===== src/rtl/reg_file_sb_pkg.sv =====
// Shared CPU datapath types and register-file sizing for the MIPS pipeline.
// Types only; no logic, no latency, no flow control.
package cpu_types_pkg;
   localparam int NREGS = 32;
   localparam int CNTW  = 2;
   localparam int RSELW = $clog2(NREGS);

   typedef logic [31:0]       word_t;
   typedef logic [RSELW-1:0]  regbits_t;
   typedef logic [CNTW-1:0]   sbcnt_t;

   localparam sbcnt_t CNT_MAX = '1;
endpackage


===== src/rtl/reg_file_sb_if.sv =====
// Decode/write-back to register file bundle: write-back port, read ports, scoreboard.
// master = pipeline side, slave = register file side; no backpressure (stall is advisory).
interface reg_file_sb_if;
   import cpu_types_pkg::*;

   logic              WEN;
   regbits_t          wsel;
   word_t             wdat;
   regbits_t          rsel1;
   regbits_t          rsel2;
   word_t             rdat1;
   word_t             rdat2;
   logic              mark;
   regbits_t          mark_sel;
   logic              ihit;
   logic              flush;
   logic              stall;
   logic [NREGS-1:0]  busy;

   modport master (
      output WEN, wsel, wdat, rsel1, rsel2, mark, mark_sel, ihit, flush,
      input  rdat1, rdat2, stall, busy
   );

   modport slave (
      input  WEN, wsel, wdat, rsel1, rsel2, mark, mark_sel, ihit, flush,
      output rdat1, rdat2, stall, busy
   );
endinterface


===== src/rtl/reg_file_sb_counter.sv =====
// Saturating pending-writer counter for one register; flush clears, same-cycle inc+dec cancel.
// One-cycle update latency; decrement at zero is ignored.
module reg_sb_counter
   import cpu_types_pkg::*;
(
   input  logic   clk,
   input  logic   rst_n,
   input  logic   inc,
   input  logic   dec,
   input  logic   flush,
   output sbcnt_t cnt
);
   logic dec_ok;

   assign dec_ok = dec && (cnt != '0);

   always_ff @(posedge clk or negedge rst_n) begin
      if (!rst_n) begin
         cnt <= '0;
      end else if (flush) begin
         cnt <= '0;
      end else if (inc && !dec_ok) begin
         if (cnt != CNT_MAX) cnt <= cnt + sbcnt_t'(1);
      end else if (dec_ok && !inc) begin
         cnt <= cnt - sbcnt_t'(1);
      end
   end
endmodule


===== src/rtl/reg_file_sb.sv =====
// 32x32 GPR file with combinational reads and per-register RAW scoreboard; writes visible next cycle.
// REGFILE_BYPASS_EN adds write-through reads and retire-aware stall; stall is advisory, never backpressures write-back.
module reg_file_sb
   import cpu_types_pkg::*;
(
   input  logic          CLK,
   input  logic          nRST,
   reg_file_sb_if.slave  rf
);
   word_t                       regs [NREGS];
   logic [NREGS-1:0][CNTW-1:0]  cnt;
   logic [NREGS-1:0]            busy_v;
   logic [NREGS-1:0]            hold_v;

   // reg 0 is reset and never written, so it reduces to a constant zero
   always_ff @(posedge CLK or negedge nRST) begin
      if (!nRST) begin
         for (int i = 0; i < NREGS; i++) regs[i] <= '0;
      end else if (rf.WEN && (rf.wsel != '0)) begin
         regs[rf.wsel] <= rf.wdat;
      end
   end

   assign cnt[0] = '0;

   generate
      for (genvar r = 1; r < NREGS; r++) begin : g_cnt
         logic inc;
         logic dec;
         assign inc = rf.ihit && rf.mark && (rf.mark_sel == regbits_t'(r));
         assign dec = rf.WEN && (rf.wsel == regbits_t'(r));
         reg_sb_counter u_cnt (
            .clk   (CLK),
            .rst_n (nRST),
            .inc   (inc),
            .dec   (dec),
            .flush (rf.flush),
            .cnt   (cnt[r])
         );
      end
   endgenerate

   always_comb begin
      busy_v = '0;
      hold_v = '0;
      for (int r = 1; r < NREGS; r++) begin
         busy_v[r] = (cnt[r] != '0);
`ifdef REGFILE_BYPASS_EN
         // a last writer retiring now is already satisfied via the bypass
         hold_v[r] = busy_v[r] && !((cnt[r] == sbcnt_t'(1)) && rf.WEN &&
                                    (rf.wsel == regbits_t'(r)));
`else
         hold_v[r] = busy_v[r];
`endif
      end
   end

   always_comb begin
      rf.rdat1 = regs[rf.rsel1];
      rf.rdat2 = regs[rf.rsel2];
`ifdef REGFILE_BYPASS_EN
      if (rf.WEN && (rf.wsel != '0) && (rf.wsel == rf.rsel1)) rf.rdat1 = rf.wdat;
      if (rf.WEN && (rf.wsel != '0) && (rf.wsel == rf.rsel2)) rf.rdat2 = rf.wdat;
`endif
   end

   assign rf.busy  = busy_v;
   assign rf.stall = hold_v[rf.rsel1] | hold_v[rf.rsel2];
endmodule


===== src/flat_wrapper.sv =====
// flat-port wrapper written by rule: the top's interface ports become plain ports
module reg_file_sb_flat import cpu_types_pkg::*;
  (CLK, nRST, rf_WEN, rf_wsel, rf_wdat, rf_rsel1, rf_rsel2, rf_mark, rf_mark_sel, rf_ihit, rf_flush, rf_rdat1, rf_rdat2, rf_stall, rf_busy);
  reg_file_sb_if rf_i ();
  input  logic CLK;
  input  logic nRST;
  input wire logic [$bits(rf_i.WEN)-1:0] rf_WEN;
  input wire logic [$bits(rf_i.wsel)-1:0] rf_wsel;
  input wire logic [$bits(rf_i.wdat)-1:0] rf_wdat;
  input wire logic [$bits(rf_i.rsel1)-1:0] rf_rsel1;
  input wire logic [$bits(rf_i.rsel2)-1:0] rf_rsel2;
  input wire logic [$bits(rf_i.mark)-1:0] rf_mark;
  input wire logic [$bits(rf_i.mark_sel)-1:0] rf_mark_sel;
  input wire logic [$bits(rf_i.ihit)-1:0] rf_ihit;
  input wire logic [$bits(rf_i.flush)-1:0] rf_flush;
  output wire logic [$bits(rf_i.rdat1)-1:0] rf_rdat1;
  output wire logic [$bits(rf_i.rdat2)-1:0] rf_rdat2;
  output wire logic [$bits(rf_i.stall)-1:0] rf_stall;
  output wire logic [$bits(rf_i.busy)-1:0] rf_busy;
  assign rf_i.WEN = rf_WEN;
  assign rf_i.wsel = rf_wsel;
  assign rf_i.wdat = rf_wdat;
  assign rf_i.rsel1 = rf_rsel1;
  assign rf_i.rsel2 = rf_rsel2;
  assign rf_i.mark = rf_mark;
  assign rf_i.mark_sel = rf_mark_sel;
  assign rf_i.ihit = rf_ihit;
  assign rf_i.flush = rf_flush;
  assign rf_rdat1 = rf_i.rdat1;
  assign rf_rdat2 = rf_i.rdat2;
  assign rf_stall = rf_i.stall;
  assign rf_busy = rf_i.busy;
  reg_file_sb u_core (.CLK(CLK), .nRST(nRST), .rf(rf_i));
endmodule

===== config.mk =====
export PLATFORM = asap7
export DESIGN_NAME = reg_file_sb_flat
export DESIGN_NICKNAME = d
export VERILOG_FILES = /design/src/rtl/reg_file_sb_pkg.sv /design/src/rtl/reg_file_sb_if.sv /design/src/rtl/reg_file_sb_counter.sv /design/src/rtl/reg_file_sb.sv /design/src/flat_wrapper.sv
export SDC_FILE = /design/constraint.sdc
export NUM_CORES = 2
export LEC_CHECK = 0
export BUFFER_PORTS_ARGS = -buffer_cell BUFx4_ASAP7_75t_R
export CAP_MARGIN = 10
export CORE_MARGIN = 1
export CORE_UTILIZATION = 27
export CORNER = TC
export DETAILED_ROUTE_END_ITERATION = 10
export PLACE_DENSITY = 0.48
export SLEW_MARGIN = 0
export SYNTH_ARGS = -nofsm -noshare
export SYNTH_HDL_FRONTEND = slang
export SYNTH_HIERARCHICAL = 1
export SYNTH_MINIMUM_KEEP_SIZE = 0
export SYNTH_SLANG_ARGS = --single-unit

===== constraint.sdc =====
# times in ps, capacitances in fF
create_clock -name CLK -period 340 [get_ports CLK]
set_clock_uncertainty 15 [all_clocks]
set_input_delay 0 -clock CLK [delete_from_list [all_inputs] [get_ports CLK]]
set_output_delay 0 -clock CLK [all_outputs]
set_load 2 [all_outputs]

===== asap7_excerpts/config.mk =====
# Some lines of asap7/config.mk
# The design's config.mk overrides what is set with ?=.
export DONT_USE_CELLS          = *x1p*_ASAP7* *xp*_ASAP7*
export DONT_USE_CELLS          += SDF* ICG*
export MIN_ROUTING_LAYER       ?= M2
export MIN_CLK_ROUTING_LAYER   ?= M4
export MAX_ROUTING_LAYER       ?= M7

===== asap7_excerpts/tech.lef =====
# Some lines of asap7/lef/asap7_tech_1x_201209.lef
LAYER M2
  TYPE ROUTING ;
  DIRECTION HORIZONTAL ;
  WIDTH 0.018 ;
  PITCH 0.045 0.036 ;
END M2
LAYER M3
  TYPE ROUTING ;
  DIRECTION VERTICAL ;
  PITCH 0.036 ;
  WIDTH 0.018 ;
END M3
LAYER M4
  TYPE ROUTING ;
  DIRECTION HORIZONTAL ;
  PITCH 0.048 ;
  WIDTH 0.024 ;
END M4
LAYER M5
  TYPE ROUTING ;
  DIRECTION VERTICAL ;
  PITCH 0.048 ;
  WIDTH 0.024 ;
END M5
LAYER M6
  TYPE ROUTING ;
  DIRECTION HORIZONTAL ;
  PITCH 0.064 ;
  WIDTH 0.032 ;
END M6
LAYER M7
  TYPE ROUTING ;
  DIRECTION VERTICAL ;
  PITCH 0.064 ;
  WIDTH 0.032 ;
  TYPE ROUTING ;
  DIRECTION VERTICAL ;
END M7
# Some lines of asap7/lef/asap7sc7p5t_28_R_1x_220121a.lef
SITE asap7sc7p5t
  CLASS CORE ;
  SIZE 0.054 BY 0.270 ;
END asap7sc7p5t

===== asap7_excerpts/setRC.tcl =====
# Some lines of asap7/setRC.tcl
# kohm/um and fF/um, for estimates until the routed wires are extracted.
set_layer_rc -layer M2 -resistance 4.62311E-02 -capacitance 1.84542E-01
set_layer_rc -layer M3 -resistance 3.63251E-02 -capacitance 1.53955E-01
set_layer_rc -layer M4 -resistance 2.03083E-02 -capacitance 1.89434E-01
set_layer_rc -layer M5 -resistance 1.93005E-02 -capacitance 1.71593E-01
set_layer_rc -layer M6 -resistance 1.18619E-02 -capacitance 1.76146E-01
set_layer_rc -layer M7 -resistance 1.25311E-02 -capacitance 1.47030E-01
set_wire_rc -signal -resistance 3.23151E-02 -capacitance 1.73323E-01
set_wire_rc -clock -resistance 5.13971E-02 -capacitance 1.44549E-01

===== asap7_excerpts/cells.lib =====
/* An excerpt, not the whole library; the values are those that the flow read. It holds, for a
   selection of cell families, the type with the most total area after synthesis. Some cells of the
   worst setup path after layout are included. Delay tables are given for some arcs of that path.
   The other tables are samples, cut to their first index points. All files have the units and
   conditions of the first. Other cells, attributes and tables are omitted. */
/* asap7/lib/NLDM/asap7sc7p5t_AO_RVT_TT_nldm_211120.lib.gz */
library (asap7sc7p5t_AO_RVT_TT_nldm_211120) {
  delay_model : table_lookup;
  capacitive_load_unit (1,ff);
  leakage_power_unit : "1pW";
  time_unit : "1ps";
  voltage_unit : "1V";
  nom_temperature : 25;
  nom_voltage : 0.7;
  operating_conditions (PVT_0P7V_25C) {
    process : 1;
    temperature : 25;
    voltage : 0.7;
  }
  cell (AO21x1_ASAP7_75t_R) {
    area : 0.08748;
    leakage_power () {
      value : 121.333;
    }
    pin (Y) {
      direction : output;
      function : "(A1 * A2) + (B)";
      max_capacitance : 46.08;
    }
    pin (A1) {
      direction : input;
      capacitance : 0.556025;
    }
    pin (A2) {
      direction : input;
      capacitance : 0.57002;
    }
    pin (B) {
      direction : input;
      capacitance : 0.570737;
    }
  }
}
/* asap7/lib/NLDM/asap7sc7p5t_INVBUF_RVT_TT_nldm_220122.lib.gz */
library (asap7sc7p5t_INVBUF_RVT_TT_nldm_211120) {
  lu_table_template (delay_template_7x7_x1) {
    variable_1 : input_net_transition;
    variable_2 : total_output_net_capacitance;
  }
  cell (BUFx4f_ASAP7_75t_R) {
    area : 0.11664;
    pin (Y) {
      direction : output;
      function : "A";
      max_capacitance : 184.32;
      timing () {
        related_pin : "A";
        timing_sense : positive_unate;
        timing_type : combinational;
        cell_fall (delay_template_7x7_x1) {
          index_1 ("5, 10, 20, 40, 80, 160, 320");
          index_2 ("2.88, 5.76, 11.52, 23.04, 46.08, 92.16, 184.32");
          values ( \
            "17.5583, 20.5875, 25.786, 35.4786, 54.4053, 92.0389, 167.31", \
            "19.3682, 22.2991, 27.5197, 37.2111, 56.1482, 93.8248, 169.025", \
            "22.941, 25.9408, 31.1485, 40.7929, 59.7147, 97.3682, 172.606", \
            "29.1482, 32.2832, 37.5894, 47.3104, 66.2207, 103.872, 179.093", \
            "37.6572, 41.0096, 46.4767, 56.3074, 75.2479, 112.885, 188.077", \
            "49.3272, 53.0293, 58.8719, 68.9032, 87.8997, 125.603, 200.791", \
            "65.1714, 69.4228, 75.8664, 86.4103, 105.288, 142.726, 217.684" \
          );
        }
      }
    }
    pin (A) {
      direction : input;
      capacitance : 1.00419;
    }
  }
}
/* asap7/lib/NLDM/asap7sc7p5t_OA_RVT_TT_nldm_211120.lib.gz */
library (asap7sc7p5t_OA_RVT_TT_nldm_211120) {
  cell (OA211x2_ASAP7_75t_R) {
    area : 0.11664;
    leakage_power () {
      value : 158.446;
    }
    pin (Y) {
      direction : output;
      function : "(A1 * B * C) + (A2 * B * C)";
      max_capacitance : 92.16;
    }
    pin (A1) {
      direction : input;
      capacitance : 0.488092;
    }
    pin (A2) {
      direction : input;
      capacitance : 0.516908;
    }
    pin (B) {
      direction : input;
      capacitance : 0.393812;
    }
    pin (C) {
      direction : input;
      capacitance : 0.404454;
    }
  }
}
/* asap7/lib/NLDM/asap7sc7p5t_SEQ_RVT_TT_nldm_220123.lib */
library (asap7sc7p5t_SEQ_RVT_TT_nldm_220123) {
  power_lut_template (passive_power_template_7x1) {
    variable_1 : input_transition_time;
  }
  cell (DFFASRHQNx1_ASAP7_75t_R) {
    area : 0.37908;
    leakage_power () {
      value : 288.555;
    }
    pin (QN) {
      direction : output;
      function : "IQN";
      max_capacitance : 46.08;
    }
    pin (CLK) {
      direction : input;
      capacitance : 0.462899;
      internal_power () {
        when : "(!D * !RESETN * !SETN * !QN)";
        rise_power (passive_power_template_7x1) {
          index_1 ("5, 10, 20");
          values ( \
            "0.267014, 0.264108, 0.259228" \
          );
        }
      }
    }
    pin (D) {
      direction : input;
      capacitance : 0.561679;
    }
    pin (RESETN) {
      direction : input;
      capacitance : 0.73979;
    }
    pin (SETN) {
      direction : input;
      capacitance : 1.07945;
    }
    ff (IQN,IQNN) {
      clear : "!SETN";
      clocked_on : "CLK";
      next_state : "!D";
      preset : "!RESETN";
    }
  }
}
/* asap7/lib/NLDM/asap7sc7p5t_SIMPLE_RVT_TT_nldm_211120.lib.gz */
library (asap7sc7p5t_SIMPLE_RVT_TT_nldm_211120) {
  lu_table_template (delay_template_7x7_x1) {
    variable_1 : input_net_transition;
    variable_2 : total_output_net_capacitance;
  }
  cell (NAND2x1_ASAP7_75t_R) {
    area : 0.08748;
    leakage_power () {
      value : 91.2355;
    }
    pin (Y) {
      direction : output;
      function : "(!A) + (!B)";
      max_capacitance : 46.08;
      timing () {
        related_pin : "A";
        timing_sense : negative_unate;
        timing_type : combinational;
        cell_rise (delay_template_7x7_x1) {
          index_1 ("5, 10, 20, 40, 80, 160, 320");
          index_2 ("0.72, 1.44, 2.88, 5.76, 11.52, 23.04, 46.08");
          values ( \
            "10.3771, 13.3413, 19.1228, 30.5845, 53.379, 98.8811, 189.833", \
            "12.0925, 15.154, 20.9162, 32.3863, 55.2153, 100.62, 191.583", \
            "15.7507, 18.7545, 24.5881, 36.0576, 58.8838, 104.254, 195.214", \
            "21.3315, 25.3203, 32.1452, 43.7216, 66.2966, 111.945, 202.613", \
            "29.1912, 34.8475, 43.9521, 58.3469, 81.6269, 126.7, 217.199", \
            "40.4332, 48.1528, 60.5689, 80.4883, 110.823, 157.212, 247.532", \
            "57.4361, 67.6185, 84.5849, 111.54, 153.242, 214.379, 309.309" \
          );
        }
      }
    }
    pin (A) {
      direction : input;
      capacitance : 0.990183;
    }
    pin (B) {
      direction : input;
      capacitance : 0.990331;
    }
  }
  cell (NOR2x1_ASAP7_75t_R) {
    area : 0.08748;
    leakage_power () {
      value : 82.0628;
    }
    pin (Y) {
      direction : output;
      function : "(!A * !B)";
      max_capacitance : 46.08;
    }
    pin (A) {
      direction : input;
      capacitance : 1.00136;
    }
    pin (B) {
      direction : input;
      capacitance : 1.01718;
    }
  }
  cell (OR3x1_ASAP7_75t_R) {
    area : 0.08748;
    pin (Y) {
      direction : output;
      function : "(A) + (B) + (C)";
      max_capacitance : 46.08;
      timing () {
        related_pin : "C";
        timing_sense : positive_unate;
        timing_type : combinational;
        cell_fall (delay_template_7x7_x1) {
          index_1 ("5, 10, 20, 40, 80, 160, 320");
          index_2 ("0.72, 1.44, 2.88, 5.76, 11.52, 23.04, 46.08");
          values ( \
            "27.9606, 31.5357, 37.4773, 47.77, 66.8839, 104.335, 178.991", \
            "29.074, 32.6708, 38.621, 48.8835, 68.0187, 105.477, 180.134", \
            "31.1625, 34.7543, 40.6799, 50.9759, 70.111, 107.56, 182.219", \
            "34.8504, 38.4776, 44.4442, 54.7112, 73.8859, 111.315, 185.969", \
            "40.131, 43.9123, 50.0861, 60.5315, 79.814, 117.305, 191.944", \
            "47.9471, 51.9898, 58.5046, 69.3361, 88.8213, 126.511, 201.259", \
            "60.1479, 64.6324, 71.6151, 82.9485, 102.859, 140.383, 215.225" \
          );
        }
      }
    }
    pin (A) {
      direction : input;
      capacitance : 0.591509;
    }
    pin (B) {
      direction : input;
      capacitance : 0.553062;
    }
    pin (C) {
      direction : input;
      capacitance : 0.553348;
    }
  }
}

Yosys cells after proc, flatten, opt, wreduce, memory -nomap -nowiden
Index checks and enable logic that the tools add are counted.

storage, ports and cells
  word-level logic and storage cells = 710
  input bits = 58
  bits in registers = 1086
  memory bits (writable) = 0
  memories kept = 0
  bits in latches = 0
  memory bits (read-only) = 0
  output and inout bits = 97

cells by class
  multiplexer cells = 137
  magnitude comparators = 6
  shifts and indexed selects = 0
  multipliers = 0
  eq/ne operators = 124
  $add $sub $neg = 62
  div/mod/pow operators = 0
  bitwise logic cells = 4
  reductions and logical operators = 314

operators by type and width
  cell                                                      count
  bitwise mux 1024 bit                                      1
  binary-select mux 32 bit (select 5 bit)                   2
  two-way mux 2 bit                                         124
  demux 32 bit (select 5 bit)                               1
  == test 5 bit, second input constant                      32
  two-way mux 32 bit                                        5
  logical AND 1 bit                                         158
  != test 3 x 2 -> 1 bit, second input constant             31
  nonzero test 3 bit                                        31
  == test 5 x 4 -> 1 bit, second input constant             16
  adder 2 x 1 -> 2 bit, second input constant               31
  logical NOT 1 bit                                         62
  != test 2 bit, second input constant                      31
  AND reduction 2 bit                                       31
  nonzero test 2 bit                                        31
  subtractor 2 x 1 -> 2 bit, second input constant          31
  == test 5 x 3 -> 1 bit, second input constant             8
  == test 5 x 2 -> 1 bit, second input constant             4
  greater-or-equal comparator 6 bit, second input constant  3
  NOT 5 -> 6 bit                                            3
  < comparator 5 x 6 -> 1 bit, second input constant        2
  binary-select mux 1 bit (select 5 bit)                    2
  == test 5 x 1 -> 1 bit, second input constant             2
  < comparator 6 x 1 -> 1 bit, second input constant        1
  3 further kinds                                           4

Longest topological paths before layout
  depth after elaboration = 7
  mapped depth = 9
  mapped depth without buffers = 8

Cells and area by module
The synthesis kept the hierarchy.

modules (own cells, without submodules)
  module          sequential area each (um2)  times used  cells an instance  area an instance (um2)
  reg_file_sb     376.047                     1           7311               931.414
  reg_sb_counter  0.758                       31          18                 2.143

Worst setup path before layout
Ideal clock, no wire load.

  path type = register -> output
  start point = register u_core.g_cnt[9].u_cnt.cnt[0]
  end point = output rf_stall
  cell stages (with the launch flop) = 9
  buffers on the path = 1
  setup slack = 62.3 ps
  arrival = 262.7 ps
  path through = DFFASRHQNx1 -> INVx2 -> OR2x2 -> BUFx2 -> OA211x2 -> AO21x1 -> OR5x1 -> NAND2x1 -> OAI22x1

between the ends
  cells in the longest elaborated chain, start to end = 4
  elaborated cells between the ends (all ways) = 6

ends and longest elaborated chain
  item                                     RTL line                   RTL
  from (decl)                              reg_file_sb_counter.sv:11  output sbcnt_t cnt
  from (signal assigned)                   reg_file_sb_counter.sv:23  if (cnt != CNT_MAX) cnt <= cnt + sbcnt_t'(1);
  from (signal assigned)                   reg_file_sb_counter.sv:25  cnt <= cnt - sbcnt_t'(1);
  nonzero test 2 bit *                     reg_file_sb.sv:47          busy_v[r] = (cnt[r] != '0);
  via rf_busy[9]                           flat_wrapper.sv:19         output wire logic [$bits(rf_i.busy)-1:0] rf_busy;
  binary-select mux 1 bit (select 5 bit)   reg_file_sb.sv:68          assign rf.stall = hold_v[rf.rsel1] | hold_v[rf.rsel2];
  two-way mux 1 bit (implied by the code)  reg_file_sb.sv:68
  OR 1 bit *                               reg_file_sb.sv:68
  to (decl)                                flat_wrapper.sv:18         output wire logic [$bits(rf_i.stall)-1:0] rf_stall;

The timed path passes the listed nets; every way through them passes the cells marked *. The select of a mux whose other input is x is not followed.

Final worst setup path
  start point = register u_core.g_cnt[8].u_cnt.cnt[1]
  end point = output rf_stall

between the ends
  cells in the longest elaborated chain, start to end = 4
  elaborated cells between the ends (all ways) = 6

ends and longest elaborated chain
  item                                     RTL line
  from (decl)                              reg_file_sb_counter.sv:11
  from (signal assigned)                   reg_file_sb_counter.sv:23
  from (signal assigned)                   reg_file_sb_counter.sv:25
  nonzero test 2 bit *                     reg_file_sb.sv:47
  binary-select mux 1 bit (select 5 bit)   reg_file_sb.sv:68
  two-way mux 1 bit (implied by the code)  reg_file_sb.sv:68
  OR 1 bit *                               reg_file_sb.sv:68

Mark *: on every way between the ends. The rest lies on a longest branch, timed or not. The select of a mux whose other input is x is not followed.

Cells and area after synthesis, for the excerpt's cell types
instances and area
  library cell      count  area of all instances (um2)
  DFFASRHQNx1       1054   399.550
  OA211x2           972    113.374
  AO21x1            1128   98.677
  NOR2x1            1038   90.804
  NAND2x1           966    84.506
  OR3x1             573    50.126
  BUFx4f            18     2.100
  other types (25)  2120   158.718
  total             7869   997.855

Slew, load and delay along the final worst setup path
With extracted wires. A load is pins plus wire; the timer also models wire resistance, so a delay can differ from the table's value at that load.

start of the path
  path type = register -> output
  launch clock arrival = 107.6 ps

arc by arc
  library cell  timing arc  edge in and out  input wire delay (ps)  slew at the input (ps)  load capacitance (fF)  arc delay (ps)  arrival at the output (ps)
  DFFASRHQNx1   CLK->QN     rise->rise       0.0                    17.2                    4.06                   74.6            182.2
  INVx4         A->Y        rise->fall       0.7                    51.1                    3.01                   13.9            196.8
  OR3x1         C->Y        fall->fall       0.3                    16.0                    0.76                   30.5            227.6
  OA211x2       B->Y        fall->fall       0.1                    13.1                    0.64                   35.6            263.3
  AO21x1        B->Y        fall->fall       0.0                    12.7                    0.64                   22.4            285.8
  OR5x1         E->Y        fall->fall       0.0                    9.2                     1.14                   48.9            334.8
  NAND2x1       A->Y        fall->rise       0.1                    20.4                    1.31                   18.3            353.2
  OAI22x1       A1->Y       rise->fall       0.1                    20.0                    1.83                   17.3            370.6
  BUFx4f        A->Y        fall->fall       0.3                    20.6                    2.27                   22.4            393.3

end of the path
  arrival = 393.5 ps
  data required time = 325.0 ps
  setup slack = -68.5 ps

==> flow_metrics.env <==
export IMPL_die_w_um=62.79
export IMPL_max_slew_margin_rel_pct=16.19
export IMPL_use_m3_pct=21.40
export IMPL_numCtsBuffers=61
export IMPL_layout_nets=9322
export IMPL_grt_usage_pct=9.979
export IMPL_syn_area_sq_um=997.9
export IMPL_min_period_over_period_pct=120.2
export IMPL_synth_top_area_share_pct=40.04
export IMPL_htreeDepth=2
export IMPL_core_area_sq_um=3674
export IMPL_grt_busiest_layer="M2"
export IMPL_synth_async_reset_ratio_pct=100.0
export IMPL_io_pins=155
export IMPL_switching_share_pct=31.96
export IMPL_ir_worst_vdd_v=0.007027
export IMPL_gp_congestion=0.5765
export IMPL_comb_power_share_pct=31.9
export IMPL_grt_pass1_vias=69370
export IMPL_post_synth_top_area_cell="DFFASRHQNx1"
export IMPL_drv_slew=0
export IMPL_setup_viol=65
export IMPL_p_total_uw=12890
export IMPL_cts_sinks=1054
export IMPL_synth_most_common_cell="AO21x1"
export IMPL_dpl_hpwl_um=22500
export IMPL_initialDrtViolationCount=2245
export IMPL_cts_tree="built"
export IMPL_hold_viol=0
export IMPL_ys_types=32
export IMPL_critPathSlowestCell="DFFASRHQNx1"
export IMPL_globalRoutem4Util_pct=1.767
export IMPL_postPlaceCellArea_sq_um=1076
export IMPL_clkLatencyLatePin_ps=107
export IMPL_die_area_sq_um=3943
export IMPL_critPathKind="reg -> out"
export IMPL_crit_path_max_fanout=4
export IMPL_rsz0062_at_grt="true"
export IMPL_use_m2_pct=23.65
export IMPL_drc=0
export IMPL_fp_dieH_um=62.79
export IMPL_cp_data_arrival_time_ps=394
export IMPL_critPathBufInv=2
export IMPL_grt_overflow=0
export IMPL_period_needed_ps=408.5
export IMPL_start_util_pct=27.16
export IMPL_yosys_top_cells_area="DFFASRHQNx1 (40%), OA211x2 (11%), AO21x1 (9.9%)"
export IMPL_clkSlewWorstSetupHoldPaths_ps=22
export IMPL_antenna_left=0
export IMPL_area_growth_synth_to_final_pct=15.10
export IMPL_required_ps=325
export IMPL_fmax_mhz=2448
export IMPL_cap_violations=0
export IMPL_p_sw_uw=4119
export IMPL_ys_ff_latch=1054
export IMPL_drive_above_1_share_pct=27.57
export IMPL_post_route_cell_area_sq_um=1149
export IMPL_n_antenna_cell=0
export IMPL_hold_class="in -> reg"
export IMPL_synthCells=7869
export IMPL_path_cells="INVx4, OR3x1, OA211x2, AO21x1, OR5x1, NAND2x1, OAI22x1, BUFx4f"
export IMPL_p_leak_uw=0.8297
export IMPL_violations="negative setup slack"
export IMPL_p_int_uw=8766
export IMPL_max_stage_delay_ps=75
export IMPL_tightest_slew_ps=268.2
export IMPL_synth_main_ff_cell="DFFASRHQNx1"
export IMPL_status="finished with violations"
export IMPL_power_frac_clock_pct=27.3
export IMPL_avgRoutedWirePerCell_um=3.428
export IMPL_num_vias=82890
export IMPL_grt_pass1_wl_um=47600
export IMPL_fin_ws_ps=-68.53
export IMPL_yosys_top_cells_count="AO21x1 (1128), DFFASRHQNx1 (1054), NOR2x1 (1038), OA211x2 (972), NAND2x1 (966)"
export IMPL_vias_per_cell=8.298
export IMPL_grt_max_degree=70
export IMPL_routed_wl_um=34240
export IMPL_avgSynthCellArea_sq_um=0.1268
export IMPL_ctsRootBufferMaster="BUFx16f"
export IMPL_power_density_nw_per_um2=11220
export IMPL_p_seq_share_pct=40.8
export IMPL_critPathLaunchType="flop"
export IMPL_fin_util_pct=31.26
export IMPL_endpoint_kind="primary output"
export IMPL_ctsLongestPathBuffers=3
export IMPL_ys_seq_area_share_pct=40.04
export IMPL_path_delay_family="simple AND/OR/NAND/NOR gates"
export IMPL_portBuffers=153
export IMPL_rows=224
export IMPL_firstDrtPassIters=5
export IMPL_setup_tns_ps=-2290
export IMPL_synth_warnings=64
worst register-to-register path, delay by kind of cell (launching register included):
kind | cells | stage delay, ps
compound gates | 1 | 13
buf+inv | 3 | 49
flops | 1 | 70
simple gates | 2 | 54
final timing paths:
check                                                               from                                       end  slack, ps  cells after the start
min in group asynchronous                                           nRST              u_core/regs[738]$_DFFE_PN0P_         36                      8
max in group asynchronous                                           nRST              u_core/regs[444]$_DFFE_PN0P_         87                      9
worst min register to register              u_core/regs[680]$_DFFE_PN0P_              u_core/regs[680]$_DFFE_PN0P_         61                      2
worst max-delay path            u_core/g_cnt[8].u_cnt/cnt[1]$_DFFE_PN0P_                                  rf_stall        -69                      8
worst min-delay path                                         rf_wdat[29]              u_core/regs[765]$_DFFE_PN0P_         19                      5
worst max register to register  u_core/g_cnt[1].u_cnt/cnt[1]$_DFFE_PN0P_  u_core/g_cnt[1].u_cnt/cnt[0]$_DFFE_PN0P_        115                      6
per-stage QoR:
| stage | hold slack [ps] | std cells | worst slack [ps] |
|---|---|---|---|
| global placement | 2.714 | 9426 | -11.53 |
| finish | 19.23 | 9989 | -68.53 |
| CTS | 0.6426 | 9930 | -92.34 |
| global route | 14.52 | 9989 | -83.99 |
| detailed placement | 0.1011 | 9426 | -10.86 |
| floorplan | -36.16 | 8891 | 62.35 |
area by class of cell:
cell class	instances	area, sq um
well taps	674	19.65
repair buffers	1077	111.6
clock inverters	26	3.251
flip-flops and latches	1054	399.6
tie cells	1055	46.15
inverters	655	31.20
multi-input cells	5360	506.3
clock buffers	88	30.79
fillers	17140	2526
placed cells by master (no fill, tap or decap), types with 3 or more instances in the layout:
cell type and n:
INVx5 5, AO32x1 65, DFFASRHQNx1 1054, BUFx24 60, OR4x1 31, OA211x2 972, INVx3 10, NOR2x1 1038
AND4x2 31, NAND2x1 966, INVx4 42, OA21x2 207, BUFx6f 283, BUFx12 3, BUFx8 11, AND2x2 31
AND4x1 12, BUFx2 260, INVx2 64, BUFx3 433, OR3x1 573, TIEHIx1 1054, OR5x1 3, INVx1 554
OAI21x1 64, AND3x1 193, BUFx4 83, AND5x1 6, OR2x2 33, BUFx10 25, AO21x1 1127, BUFx16f 5
what timing repair did:
item / CTS / global route
pin swaps: 282 / 179
hold endpoints to repair: 2108 / 0
hold buffers: 255 / 0
setup buffers: 135 / 59
setup endpoints to repair: 65 / 65
per-layer routing:
| metal | up-vias | wire length [um] | share of wire, % |
|---|---|---|---|
| M5 | 3 | 771 | 2.3 |
| M2 | 48650 | 13100 | 38 |
| M6 | 0 | 3 | 0.0088 |
| M3 | 5345 | 17430 | 51 |
| M1 | 28430 | - | - |
| M7 | - | 0 | 0 |
| M4 | 463 | 2936 | 8.6 |
flip-flops by register name, summed over array words and instances, names as in the netlist:
signal / cells
u_core/regs: 992
u_core/g_cnt.u_cnt/cnt: 62
power by group through the flow:
stage / Combinational [uW] / Sequential, uW / Clock, uW
after global placement: 3710 / 5350 / 0
final: 4110 / 5260 / 3510
after global routing: 4300 / 5310 / 3670
after CTS: 4020 / 5260 / 3550
after floorplan: 3160 / 5240 / 0
after detailed placement: 3730 / 5350 / 0
kinds of logic (layout without fill, tap and decap cells):
kind of cell,after synthesis,after routing,synth area share [%]
flops,1054,1054,40.04
buf+inv,1422,1846,9.082
compound gates,2441,2441,24.95
simple gates,2919,2919,25.78
other cells,33,1055,0.1447
(Power assumes the default switching activity.)
